## src/rtl/exam1_pkg.sv

```systemverilog
// ============================================================================
// Module : exam1_pkg
// Shared types and constants for the exam1 result-accumulator slice.
// Rev    : 1.0  initial release
// ============================================================================
`default_nettype none

package exam1_pkg;

  localparam int ALU_W = 16;

  typedef enum logic [0:0] {
    ST_ACC  = 1'b0,
    ST_HOLD = 1'b1
  } state_t;

  // Saturation limits of a w-bit two's-complement value (w <= 31).
  function automatic logic signed [31:0] sat_max(input int w);
    return (32'sd1 <<< (w - 1)) - 32'sd1;
  endfunction

  function automatic logic signed [31:0] sat_min(input int w);
    return -(32'sd1 <<< (w - 1));
  endfunction

endpackage

`default_nettype wire

```

## src/rtl/exam1_sat_add.sv

```systemverilog
// ============================================================================
// Module : exam1_sat_add
// Combinational signed saturating add of an A_W sample onto an S_W sum.
// Rev    : 1.0  initial release
// ============================================================================
`default_nettype none

module exam1_sat_add
  import exam1_pkg::*;
#(
  parameter int A_W = 16,
  parameter int S_W = 18
) (
  input  logic signed [S_W-1:0] i_a,
  input  logic signed [A_W-1:0] i_b,
  output logic signed [S_W-1:0] o_sum,
  output logic                  o_ovf
);

  localparam logic signed [S_W-1:0] c_MAX = S_W'(sat_max(S_W));
  localparam logic signed [S_W-1:0] c_MIN = S_W'(sat_min(S_W));

  logic signed [S_W:0] w_full;

  // One guard bit: overflow exactly when the two top bits disagree.
  assign w_full = {i_a[S_W-1], i_a} + {{(S_W + 1 - A_W){i_b[A_W-1]}}, i_b};
  assign o_ovf  = w_full[S_W] ^ w_full[S_W-1];

  always_comb begin
    o_sum = w_full[S_W-1:0];
    if (o_ovf) begin
      o_sum = w_full[S_W] ? c_MIN : c_MAX;
    end
  end

endmodule

`default_nettype wire

```

## src/rtl/exam1_result_acc.sv

```systemverilog
// ============================================================================
// Module : exam1_result_acc
// Windowed saturating sum / min / max of the ALU result stream.
// Rev    : 1.0  initial release
// ============================================================================
`default_nettype none

module exam1_result_acc
  import exam1_pkg::*;
#(
  parameter int WIDTH     = ALU_W,
  parameter int ACC_WIDTH = 18,
  parameter int WINDOW    = 8
) (
  input  logic                        clk,
  input  logic                        rst,
  input  logic                        clear,
  input  logic                        in_valid,
  input  logic signed [WIDTH-1:0]     in_data,
  output logic                        in_ready,
  output logic                        out_valid,
  input  logic                        out_ready,
  output logic signed [ACC_WIDTH-1:0] out_sum,
  output logic signed [WIDTH-1:0]     out_min,
  output logic signed [WIDTH-1:0]     out_max,
  output logic                        out_sat
);

  localparam int CNT_W = $clog2(WINDOW);
  localparam logic [CNT_W-1:0] c_LAST = CNT_W'(WINDOW - 1);

  state_t                      r_state;
  logic [CNT_W-1:0]            r_count;
  logic signed [ACC_WIDTH-1:0] r_acc;
  logic                        r_sat;
  logic signed [WIDTH-1:0]     r_min;
  logic signed [WIDTH-1:0]     r_max;
  logic                        r_out_valid;
  logic signed [ACC_WIDTH-1:0] r_out_sum;
  logic signed [WIDTH-1:0]     r_out_min;
  logic signed [WIDTH-1:0]     r_out_max;
  logic                        r_out_sat;

  logic signed [ACC_WIDTH-1:0] w_sum;
  logic                        w_ovf;
  logic                        w_first;
  logic signed [WIDTH-1:0]     w_min_nxt;
  logic signed [WIDTH-1:0]     w_max_nxt;

  exam1_sat_add #(
    .A_W (WIDTH),
    .S_W (ACC_WIDTH)
  ) u_sat_add (
    .i_a   (r_acc),
    .i_b   (in_data),
    .o_sum (w_sum),
    .o_ovf (w_ovf)
  );

  // The first sample of a window seeds min/max rather than comparing to stale values.
  assign w_first   = (r_count == '0);
  assign w_min_nxt = (w_first || (in_data < r_min)) ? in_data : r_min;
  assign w_max_nxt = (w_first || (in_data > r_max)) ? in_data : r_max;

  always_ff @(posedge clk) begin
    if (rst) begin
      r_state     <= ST_ACC;
      r_count     <= '0;
      r_acc       <= '0;
      r_sat       <= 1'b0;
      r_min       <= '0;
      r_max       <= '0;
      r_out_valid <= 1'b0;
      r_out_sum   <= '0;
      r_out_min   <= '0;
      r_out_max   <= '0;
      r_out_sat   <= 1'b0;
    end else begin
      case (r_state)
        ST_ACC: begin
          if (clear) begin
            r_count <= '0;
            r_acc   <= '0;
            r_sat   <= 1'b0;
          end else if (in_valid) begin
            if (r_count == c_LAST) begin
              r_out_sum   <= w_sum;
              r_out_min   <= w_min_nxt;
              r_out_max   <= w_max_nxt;
              r_out_sat   <= r_sat | w_ovf;
              r_out_valid <= 1'b1;
              r_count     <= '0;
              r_acc       <= '0;
              r_sat       <= 1'b0;
              r_state     <= ST_HOLD;
            end else begin
              r_acc   <= w_sum;
              r_sat   <= r_sat | w_ovf;
              r_min   <= w_min_nxt;
              r_max   <= w_max_nxt;
              r_count <= r_count + 1'b1;
            end
          end
        end
        ST_HOLD: begin
          if (clear || out_ready) begin
            r_out_valid <= 1'b0;
            r_state     <= ST_ACC;
          end
        end
      endcase
    end
  end

  assign in_ready  = (r_state == ST_ACC);
  assign out_valid = r_out_valid;
  assign out_sum   = r_out_sum;
  assign out_min   = r_out_min;
  assign out_max   = r_out_max;
  assign out_sat   = r_out_sat;

endmodule

`default_nettype wire

```

## config.mk

```make
export PLATFORM = ihp-sg13g2
export DESIGN_NAME = exam1_result_acc
export DESIGN_NICKNAME = d
export VERILOG_FILES = /design/src/rtl/exam1_pkg.sv /design/src/rtl/exam1_sat_add.sv /design/src/rtl/exam1_result_acc.sv
export SDC_FILE = /design/constraint.sdc
export NUM_CORES = 1
export LEC_CHECK = 0
export BUFFER_PORTS_ARGS = -buffer_cell sg13g2_buf_2
export CELL_PAD_IN_SITES_DETAIL_PLACEMENT = 0
export CELL_PAD_IN_SITES_GLOBAL_PLACEMENT = 1
export CORE_MARGIN = 24
export CORE_UTILIZATION = 51
export CTS_CLUSTER_DIAMETER = 60
export DETAILED_ROUTE_END_ITERATION = 7
export HOLD_SLACK_MARGIN = 0.08
export PLACE_DENSITY_LB_ADDON = 0.1
export SYNTH_ARGS = -nofsm -noshare
export SYNTH_HDL_FRONTEND = slang
export SYNTH_HIERARCHICAL = 1
export SYNTH_SLANG_ARGS = --single-unit
export TNS_END_PERCENT = 100
```

## constraint.sdc

```tcl
create_clock -name clk -period 3.51 [get_ports clk]
set_input_delay 0.351 -clock clk [delete_from_list [all_inputs] [get_ports clk]]
set_output_delay 0.351 -clock clk [all_outputs]
set_load 0.01 [all_outputs]
```

* Word-level counts from Yosys, hierarchy flattened
Index checks and enable logic that the tools add are counted.
** Storage, ports and cells
- Register bits :: 107
- Input port bits :: 21
- Logic and storage cells :: 57
** Cells by class
- $add $sub $neg :: 2
- $lt $le $gt $ge :: 2
- Eq/ne operators :: 5
- Multiplexer cells :: 23
- Bitwise operators :: 5
- Reduce and logical (&&, ||, !) cells :: 9
** Operators by type and width (count)
- 18-bit two-way mux :: 5
- 16-bit two-way mux :: 2
- 18-bit by 16-bit adder with 19-bit output :: 1
- 16-bit > comparator :: 1
- 16-bit < comparator :: 1
- 4-bit AND reduction :: 3
- 1-bit two-way mux :: 11
- 3-bit two-way mux :: 3
- 2-bit by 1-bit inequality test with 1-bit output, second input constant :: 2
- 2-bit inequality test, second input constant :: 2
- 1-bit one-hot mux with 2 select lines :: 2
- 3-bit by 1-bit adder with 3-bit output, second input constant :: 1
- 3-bit equality test, second input constant :: 1
- 3-bit logical NOT :: 1
- 1-bit logical OR :: 3
- 1-bit inverter :: 3
- 2-bit AND reduction :: 1
- 2-bit nonzero test :: 1
- 1-bit OR :: 1
- 1-bit bitwise XOR :: 1

* Depth between registers and ports, before layout
Gate-level depths: netlist of the first run.
- Depth in word-level cells :: 6
- Depth in mapped cells :: 13
- Gate-level depth less buffers :: 11

* By module
The synthesis of the first run kept the hierarchy.
** By module, submodules not included
- exam1_result_acc :: times used 1, cells each 651, area an instance 10505.3 µm²
- exam1_sat_add :: times used 1, cells each 163, area an instance 1679.9 µm²

* Least setup slack after synthesis of the first run
Ideal clock, no wire load.
- Path type :: input-to-reg
- From :: input in_data[0]
- To :: register r_out_sum[14] (netlist: out_sum[14])
- Arrival time :: 1690 ps
- Setup slack :: 1694 ps
- Stages on the path :: 13
- Buffers on the path :: 2
- Cell sequence :: a22oi_1 -> or4_1 -> nand4_1 -> a21oi_2 -> a21oi_1 -> or4_1 -> buf_4 -> or2_1 -> nor2_2 -> buf_8 -> o21ai_1 -> nand2_1 -> a21oi_1
** Between the ends
- Longest elaborated chain between the ends :: 3
** Ends and longest elaborated chain
- from (decl) :: line exam1_result_acc.sv:19 : input logic signed [WIDTH-1:0] in_data,
- 18-bit by 16-bit adder with 19-bit output (*) :: line exam1_sat_add.sv:26 : assign w_full = {i_a[S_W-1], i_a} + {{(S_W + 1 - A_W){i_b[A_W-1]}}, i_b};
- 18-bit two-way mux / 1-bit bitwise XOR (equally long branches) :: line exam1_sat_add.sv:32, exam1_sat_add.sv:27
- 18-bit two-way mux (*) :: line exam1_sat_add.sv:31 : if (o_ovf) begin
- via w_sum[14] :: line exam1_result_acc.sv:44 : logic signed [ACC_WIDTH-1:0] w_sum;
- to (signal assigned) :: line exam1_result_acc.sv:87 : r_out_sum <= w_sum;
- to (decl) :: line exam1_result_acc.sv:39 : logic signed [ACC_WIDTH-1:0] r_out_sum;
Mark *: on every way through the listed nets, which the timed path passes. The rest lies on a longest branch.
A chain may end at the register's enable or synchronous reset.

* Worst setup path in the final report of the first run
- From :: input in_data[0]
- To :: register r_out_sum[9] (netlist: out_sum[9])
Same word-level chain as after synthesis.

==> impl_metrics.json, run 1 <==
{
  "outcome": "finished, violations left",
  "violations": "max-fanout violations",
  "min_from": "out_ready",
  "h-tree-depth": 4,
  "ctsHoldBuffers": 0,
  "diodes": 0,
  "tns_ns": 0,
  "initial_utilization": 0.5214,
  "tap_cells": 0,
  "vdd_drop_max_v": 0.003371,
  "grt_pass1_vias": 6293,
  "antenna_left": 0,
  "routed_wl_um": 25300,
  "cp_max_fo": 8,
  "grt_max_degree": 17,
  "cts_buffers": 17,
  "drv_cap": 0,
  "dr_wl_metal3_um": 11850,
  "num_vias": 6023,
  "hp-class": "in -> reg",
  "wire_per_inst_um": 24.54,
  "max_stage_delay_ns": 0.31,
  "core-area_sq_um": 23370,
  "yosysTopAreaCellShare": 0.4302,
  "ys_ff_latch": 107,
  "layout_min_cycle_time_ns": 2.268,
  "postCtsSetupRepairBufs": 0,
  "synth_area_leaders": "dfrbpq_1, mux2_1, a21oi_1",
  "n_fill_cell": 1272,
  "rsz0062_at_grt": "no",
  "antenna_found_initial": 0,
  "synth_top_area_cell": "dfrbpq_1",
  "setup_viol": 0,
  "finalCritPeriodShare": 0.6463,
  "cp_data_required_time_ns": 3.69,
  "syn_area_sq_um": 12190,
  "ctsRootBufferMaster": "buf_8",
  "hold_viol": 0,
  "start_kind": "input pin",
  "clockBufferDepth": 2,
  "clkTransAtPathRegs_ns": 0.03,
  "ff2ff_path_depth": 12,
  "whs_path_depth": 3,
  "r2r_start": "r_acc[1]$_SDFFE_PP0P_",
  "ys_seq_area_frac": 0.4302,
  "grt_pass1_wl_um": 40330,
  "ys.flop_type": "dfrbpq_1",
  "rows": 40,
  "drc_errors": 0,
  "crit_chain": "buf_2 -> buf_1 -> a22oi_1 -> or4_1 -> nand4_1 -> a21oi_2 -> a21oi_1 -> or4_1 -> or2_1 -> nor2_2 -> buf_1 -> o21ai_1 -> nand2_1 -> a21oi_1",
  "metal2Wirelength_um": 12660,
  "r2r-end": "out_sum[9]$_SDFFE_PP0P_",
  "drv_fanout": 1,
  "r2r_slack_ns": 1.33,
  "grt_use_total": 0.08382,
  "setup.worst_path.class": "in -> reg",
  "cp.arrival_ns": 2.45,
  "grt_overflow": 0,
  "hold_end": "out_valid$_SDFFE_PP0P_",
  "cts.sinks": 107,
  "dr_wl_metal4_um": 674,
  "detail_route.vias_per_cell": 5.842,
  "top_layer": "Metal5",
  "ys.warnings.count": 4,
  "port_buffers": 73,
  "max_freq_ghz": 0.4409,
  "drt_iter0_drc": 349,
  "fin_nets": 1049,
  "cts_tree": "done",
  "pwr_density_cell_nw_per_um2": 214.5,
  "hpwl_um": 20450,
  "dieWidth_um": 202.6,
  "skew_ns": 0.003067,
  "drive_gt1_frac": 0.09602,
  "dr.pass1.iters": 4,
  "gp_congestion": 0.5076,
  "syn_area_per_cell_sq_um": 14.97,
  "die-area_sq_um": 41040,
  "clkLatencyLatePin_ns": 0.30,
  "io-pin-count": 74,
  "areaGrowthSynthToFinish_pct": 18.36,
  "drv_slew": 0,
  "final_util": 0.6172,
  "crit_slowest_cell": "or4_1",
  "relSlewSlack": 0.6882,
  "p_leak_uw": 0.6233,
  "critical_path.endpoint_type": "flop",
  "syn_inst": 814,
  "die_y_um": 202.6,
  "ys_types": 35,
  "tightest_slew_ns": 0.7818,
  "cts_resized": 0
}
-- power by group --
group	switching, uW	internal (uW)
logic	183	132
registers	30.9	1700
clock network	360	687
total	574	2520
-- cells in the mapped netlist (22+ instances only) --
library cell  instances
dfrbpq_1            107
nand2_1              93
a21oi_1              82
o21ai_1              74
nor2_1               71
inv_1                50
mux2_1               46
nor2b_1              35
buf_1                33
or2_1                25
nand2b_1             23
xnor2_1              22
-- cells in the final DEF (no fill, tap or decap), drive strengths merged --
cell type  Yosys  layout
and4          17      17
o21ai         74      74
buf           53     159
nand2b        23      23
nor3          12      12
nor2b         35      35
or2           25      25
a221oi        10      10
nor2          72      72
tiehi          1     107
xor2          16      16
nor4           5       5
nand3         10      10
or4           17      17
a21o           6       6
or3            3       3
a21oi         83      83
dfrbpq       107     107
inv           50      55
and2           8       8
xnor2         22      22
a22oi          9       9
nand2         93      93
nand4         13      13
mux2          47      47
and3           1       1
nand3b         2       2
-- registers in the layout, summed over array words and instances (netlist names) --
register   cells
r_count        3
out_sum       18
r_state        1
r_acc         18
out_min       16
out_sat        1
out_max       16
r_min         16
r_sat          1
r_max         16
out_valid      1
-- area by class of cell --
class                   count  area (sq um)  share of cell area
flip-flops and latches    107          5242              0.3634
multi-input cells         603          6183              0.4287
clock buffers              17         749.3             0.05196
repair buffers            142          1172             0.08127
tie cells                 107         776.6             0.05384
clock inverters             5         27.22            0.001887
inverters                  50         272.2             0.01887
-- critical path, delay by kind of cell --
| family | cells | cell delay [ns] |
|---|---|---|
| buf+inv | 3 | 0.46 |
| compound gates | 5 | 0.56 |
| simple gates | 6 | 1.07 |
-- metrics by stage --
stage          std cells  total power (uW)  cell area [sq um]  hold WS (ns)  setup WS [ns]
2_1_floorplan        920              1975              12950        0.2624          1.694
3_3_place_gp        1009              2048              13650        0.2730          1.024
3_5_place_dp        1009              2057              13650        0.2754         0.9085
4_1_cts             1031              3107              14420        0.2455          1.242
5_1_grt             1031              3194              14420        0.2481          1.038
6_report            1031              3093              14420        0.2659          1.242
-- how the worst max path moves through the flow --
stage / startpoint / slack, ns / endpoint
after detailed placement: in_data[0] / 0.91 / out_sum[9]$_SDFFE_PP0P_
after floorplan: in_data[0] / 1.69 / out_sum[14]$_SDFFE_PP0P_
after global routing: in_data[0] / 1.04 / out_sum[6]$_SDFFE_PP0P_
after global placement: in_data[0] / 1.02 / r_acc[6]$_SDFFE_PP0P_
final: in_data[0] / 1.24 / out_sum[9]$_SDFFE_PP0P_
after CTS: in_data[0] / 1.24 / out_sum[9]$_SDFFE_PP0P_
-- routing by layer --
layer	track usage	up-vias
Metal4	0.001383	2
Metal2	0.1986	2746
Metal1	-	3178
Metal5	0	-
Metal3	0.1414	97
-- cell families after synthesis --
| kind of cell | Yosys count | share of synthesized area |
|---|---|---|
| compound gates | 182 | 0.1435 |
| xor+xnor | 38 | 0.04527 |
| buf+inv | 103 | 0.06179 |
| flops | 107 | 0.4302 |
| mux | 47 | 0.07013 |
| other cells | 1 | 0.0005956 |
| simple gates | 336 | 0.2485 |
Power figures use the tool's default switching activity.
==> inputs of run 2 (changes only) <==
--- a/config.mk
+++ b/config.mk
@@ -9,7 +9,7 @@
 export CELL_PAD_IN_SITES_DETAIL_PLACEMENT = 0
 export CELL_PAD_IN_SITES_GLOBAL_PLACEMENT = 1
 export CORE_MARGIN = 24
-export CORE_UTILIZATION = 51
+export CORE_UTILIZATION = 47
 export CTS_CLUSTER_DIAMETER = 60
 export DETAILED_ROUTE_END_ITERATION = 7
 export HOLD_SLACK_MARGIN = 0.08
==> constraint.sdc (replaced) <==
create_clock -name clk -period 2.1 [get_ports clk]
set_input_delay 0.21 -clock clk [delete_from_list [all_inputs] [get_ports clk]]
set_output_delay 0.21 -clock clk [all_outputs]
set_load 0.01 [all_outputs]
==> impl_metrics.json, run 2 (same netlist as run 1, synthesis figures left out) <==
{
  "cts_tree": "done",
  "hpwl_um": 21220,
  "ctsRootBufferMaster": "buf_8",
  "clockBufferDepth": 2,
  "hp-class": "in -> reg",
  "h-tree-depth": 4,
  "setup.worst_path.class": "reg -> reg",
  "drc_errors": 0,
  "gp_congestion": 0.4996,
  "cts_buffers": 17,
  "areaGrowthSynthToFinish_pct": 19.58,
  "violations": "max-fanout violations",
  "multi_input_area_sq_um": 6183,
  "tns_ns": 0,
  "cts_resized": 0,
  "fin_nets": 1067,
  "placedCellCount": 1024,
  "grt_use_total": 0.08061,
  "die_y_um": 209.0,
  "dr.pass1.iters": 5,
  "grt_pass1_vias": 6328,
  "critical_path.endpoint_type": "flop",
  "totalPowerFinal_uw": 5185,
  "outcome": "finished, violations left",
  "grt_overflow": 0,
  "routed_wl_um": 26280,
  "finalCritPeriodShare": 0.9275,
  "n_fill_cell": 1409,
  "final_cell_mix": "dfrbpq_1, tiehi, nand2_1",
  "final_area_sq_um": 14570,
  "tap_cells": 0,
  "layout_min_cycle_time_ns": 1.948,
  "cp_max_fo": 7,
  "detail_route.vias_per_cell": 5.942,
  "skew_ns": 0.008597,
  "die-area_sq_um": 43690,
  "p_leak_uw": 0.7074,
  "max_freq_ghz": 0.5134,
  "tightest_slew_ns": 0.4398,
  "cp.arrival_ns": 2.11,
  "clkTransAtPathRegs_ns": 0.03,
  "setup_viol": 0,
  "num_vias": 6233,
  "antenna_left": 0,
  "whs_ns": 0.1399,
  "clkLatencyLatePin_ns": 0.31,
  "drv_fanout": 1,
  "antenna_found_initial": 0,
  "grt_pass1_wl_um": 41360,
  "placed_area_sq_um": 13770,
  "cts.sinks": 107,
  "port_buffers": 73,
  "hold_viol": 0,
  "diodes": 0,
  "dieWidth_um": 209.0,
  "vdd_drop_max_v": 0.005759,
  "io-pin-count": 74,
  "drv_cap": 0,
  "initial_utilization": 0.4890,
  "grt_max_degree": 17,
  "rsz0062_at_grt": "no",
  "start_kind": "flop",
  "rows": 41,
  "stdcell_count": 1049,
  "core-area_sq_um": 24920,
  "seqCellArea_sq_um": 5242,
  "drive_gt1_frac": 0.1010,
  "pwr_density_cell_nw_per_um2": 355.8,
  "cp_data_required_time_ns": 2.26,
  "relSlewSlack": 0.8246,
  "drt_iter0_drc": 347,
  "wire_per_inst_um": 25.05,
  "drv_slew": 0
}
run 2: cell count changes in the layout (fill, tap and decap cells not counted), sizes merged:
cell / change
buf: +18
run 2: where the power goes:
group	switching [uW]	internal, uW	total, uW
Combinational	311	224	535
Clock	607	1150	1760
Sequential	51.3	2840	2890
Total	969	4220	5190
run 2: worst paths after layout:
path / cells after the start / to / slack [ns] / start
setup reg to reg: 12 / r_acc[3]$_SDFFE_PP0P_ / 0.15 / r_acc[9]$_SDFFE_PP0P_
setup / recovery: 12 / r_acc[3]$_SDFFE_PP0P_ / 0.15 / r_acc[9]$_SDFFE_PP0P_
hold reg to reg: 2 / r_sat$_SDFFE_PP0P_ / 0.29 / r_sat$_SDFFE_PP0P_
hold / removal: 3 / out_valid$_SDFFE_PP0P_ / 0.14 / out_ready
run 2: cell type report:
type,instances,area share
timing repair buffer,160,0.09065
inverter,50,0.01868
tie,107,0.05329
multi-input combinational,603,0.4244
clock inverter,5,0.001868
sequential,107,0.3597
clock buffer,17,0.05143
run 2: what timing repair did:
action,in CTS,in global routing
endpoints found under the setup margin,0,15
hold buffers,0,0
setup buffers,0,3
run 2: per-layer routing:
metal   track usage  vias up  routed length, um
Metal1            -     3222                  -
Metal2       0.1884     2837              13190
Metal3       0.1379      168              12360
Metal4     0.001180        6                676
Metal5            0        -                 45
run 2: stage by stage:
stage | util | setup slack [ns]
3_3_place_gp | 0.5524 | 0.1446
3_5_place_dp | 0.5524 | 0.08974
5_1_grt | 0.5847 | 0.0003892
2_1_floorplan | - | 0.4115
4_1_cts | 0.5835 | 0.1203
6_report | 0.5847 | 0.1523
run 2: critical path: stages, from the launching register on:
cell and delay, ns:
dfrbpq_1 0.23, nor2_1 0.11, a221oi_1 0.10, nor2_1 0.24, or2_1 0.14, a21oi_1 0.06, or4_1 0.26, or2_1 0.16
nor2_2 0.11, buf_1 0.16, o21ai_1 0.12, nand2_1 0.05, a21oi_1 0.06
==> inputs of run 3 (changes only) <==
==> constraint.sdc (replaced) <==
create_clock -name clk -period 2.1 [get_ports clk]
set_input_delay 0.42 -clock clk [delete_from_list [all_inputs] [get_ports clk]]
set_output_delay 0.42 -clock clk [all_outputs]
set_load 0.01 [all_outputs]
==> impl_metrics.json, run 3 (same netlist as run 1, synthesis figures left out) <==
{
  "outcome": "finished, violations left",
  "violations": "max-fanout violations",
  "grt_pass1_vias": 6361,
  "h-tree-depth": 4,
  "grt_max_degree": 17,
  "port_buffers": 73,
  "cts_tree": "done",
  "whs_path_depth": 2,
  "crit_slowest_cell": "dfrbpq_1",
  "finalCritPeriodShare": 0.8951,
  "die_y_um": 209.0,
  "cts.sinks": 107,
  "p_leak_uw": 0.7022,
  "fin_nets": 1087,
  "crit_top_cell": "buf_2",
  "rows": 41,
  "hpwl_um": 21810,
  "pwr_density_cell_nw_per_um2": 352.8,
  "antenna_left": 0,
  "postCtsSetupRepairBufs": 0,
  "start_kind": "flop",
  "setup.worst_path.class": "reg -> reg",
  "drt_iter0_drc": 400,
  "fin_ws_ns": 0.2204,
  "grt.busiest_layer": "Metal2",
  "vdd_drop_max_v": 0.008358,
  "grt_overflow": 0,
  "gp_congestion": 0.5017,
  "drv_slew": 0,
  "cp_max_fo": 8,
  "drc_errors": 0,
  "r2r_start": "r_acc[9]$_SDFFE_PP0P_",
  "drv_fanout": 1,
  "critical_path.endpoint_type": "flop",
  "ctsRootBufferMaster": "buf_8",
  "clkLatencyLatePin_ns": 0.30,
  "pre_cts_slack_ns": -0.05641,
  "cts_buffers": 17,
  "relSlewSlack": 0.8647,
  "crit_chain": "nor2_1 -> a221oi_1 -> nor2_1 -> buf_2 -> or2_1 -> a21oi_1 -> or4_1 -> buf_4 -> nand4_1 -> buf_2 -> buf_2 -> o21ai_1 -> nand2_1 -> a21oi_1",
  "drive_gt1_frac": 0.1085,
  "cts_resized": 0,
  "areaGrowthSynthToFinish_pct": 21.20,
  "wire_per_inst_um": 25.18,
  "hold_end": "r_sat$_SDFFE_PP0P_",
  "grt_pass1_wl_um": 41820,
  "clockBufferDepth": 2,
  "tightest_slew_ns": 0.3392,
  "cpLargestDelayFamily": "simple AND/OR/NAND/NOR gates",
  "drv_cap": 0,
  "dr.pass1.iters": 4,
  "hold_viol": 0,
  "detail_route.vias_per_cell": 5.931,
  "core-area_sq_um": 24920,
  "io-pin-count": 74,
  "initial_utilization": 0.4890,
  "die-area_sq_um": 43690,
  "final_cell_mix": "dfrbpq_1, tiehi, nand2_1",
  "ctsHoldBuffers": 0,
  "r2r-end": "out_sum[6]$_SDFFE_PP0P_",
  "cp.arrival_ns": 2.05,
  "antenna_found_initial": 0,
  "min_from": "r_sat$_SDFFE_PP0P_",
  "tap_cells": 0,
  "totalPowerFinal_uw": 5211,
  "diodes": 0,
  "max_stage_delay_ns": 0.25,
  "whs_ns": 0.2832,
  "clkTransAtPathRegs_ns": 0.03,
  "setup_viol": 0,
  "grt_use_total": 0.08143,
  "skew_ns": 0.005053,
  "dieWidth_um": 209.0,
  "hp-class": "reg -> reg",
  "grt_use_metal4": 0.003048,
  "max_freq_ghz": 0.5320,
  "layout_min_cycle_time_ns": 1.880,
  "grt_use_metal2": 0.1950,
  "cp_data_required_time_ns": 2.27,
  "rsz0062_at_grt": "no",
  "metal3_usage": 0.1342,
  "num_vias": 6340,
  "routed_wl_um": 26920,
  "r2r_slack_ns": 0.22,
  "cp.buffers_inverters": 4,
  "ff2ff_path_depth": 14
}
-- run 3: cell types whose count changed in the layout (fill, tap and decap cells not counted), sizes merged --
cell,change
buf,+20
-- run 3: stage by stage --
stage / utilization / setup TNS (ns) / cells / area, sq um
after floorplan: - / 0 / 920 / 12950
after global placement: 0.5615 / -0.3583 / 1047 / 13990
after detailed placement: 0.5615 / -0.7131 / 1047 / 13990
after CTS: 0.5926 / 0 / 1069 / 14770
after global routing: 0.5926 / 0 / 1069 / 14770
final: 0.5926 / 0 / 1069 / 14770
-- run 3: worst register-to-register path, stage by stage (launching register included) --
cell and delay, ns:
dfrbpq_1 0.25, nor2_1 0.08, a221oi_1 0.17, nor2_1 0.07
buf_2 0.11, or2_1 0.12, a21oi_1 0.08, or4_1 0.12
buf_4 0.12, nand4_1 0.12, buf_2 0.13, buf_2 0.13
o21ai_1 0.08, nand2_1 0.10, a21oi_1 0.08
-- run 3: area by class of cell --
class	count	area, sq um
Sequential cell	107	5242
Inverter	50	272.2
Multi-Input combinational cell	603	6183
Clock buffer	17	749.3
Timing Repair Buffer	180	1519
Fill cell	1391	10150
Tie cell	107	776.6
Clock inverter	5	27.22
-- run 3: worst max-delay path by stage --
stage,startpoint,depth (start not counted),endpoint
after global placement,in_data[12],11,out_max[0]$_SDFFE_PP0P_
after floorplan,in_data[0],13,out_sum[14]$_SDFFE_PP0P_
final,r_acc[9]$_SDFFE_PP0P_,14,out_sum[6]$_SDFFE_PP0P_
after CTS,r_acc[9]$_SDFFE_PP0P_,14,out_sum[6]$_SDFFE_PP0P_
after global routing,r_acc[9]$_SDFFE_PP0P_,14,out_sum[6]$_SDFFE_PP0P_
after detailed placement,in_data[12],11,out_max[11]$_SDFFE_PP0P_
-- run 3: layer usage --
layer	routed length, um	share of wire
Metal5	0	0
Metal4	941	0.035
Metal3	12470	0.46
Metal2	13510	0.50
-- run 3: where the power goes --
part	switching (uW)	internal (uW)
Clock	609	1150
Sequential	51.8	2840
Combinational	320	239
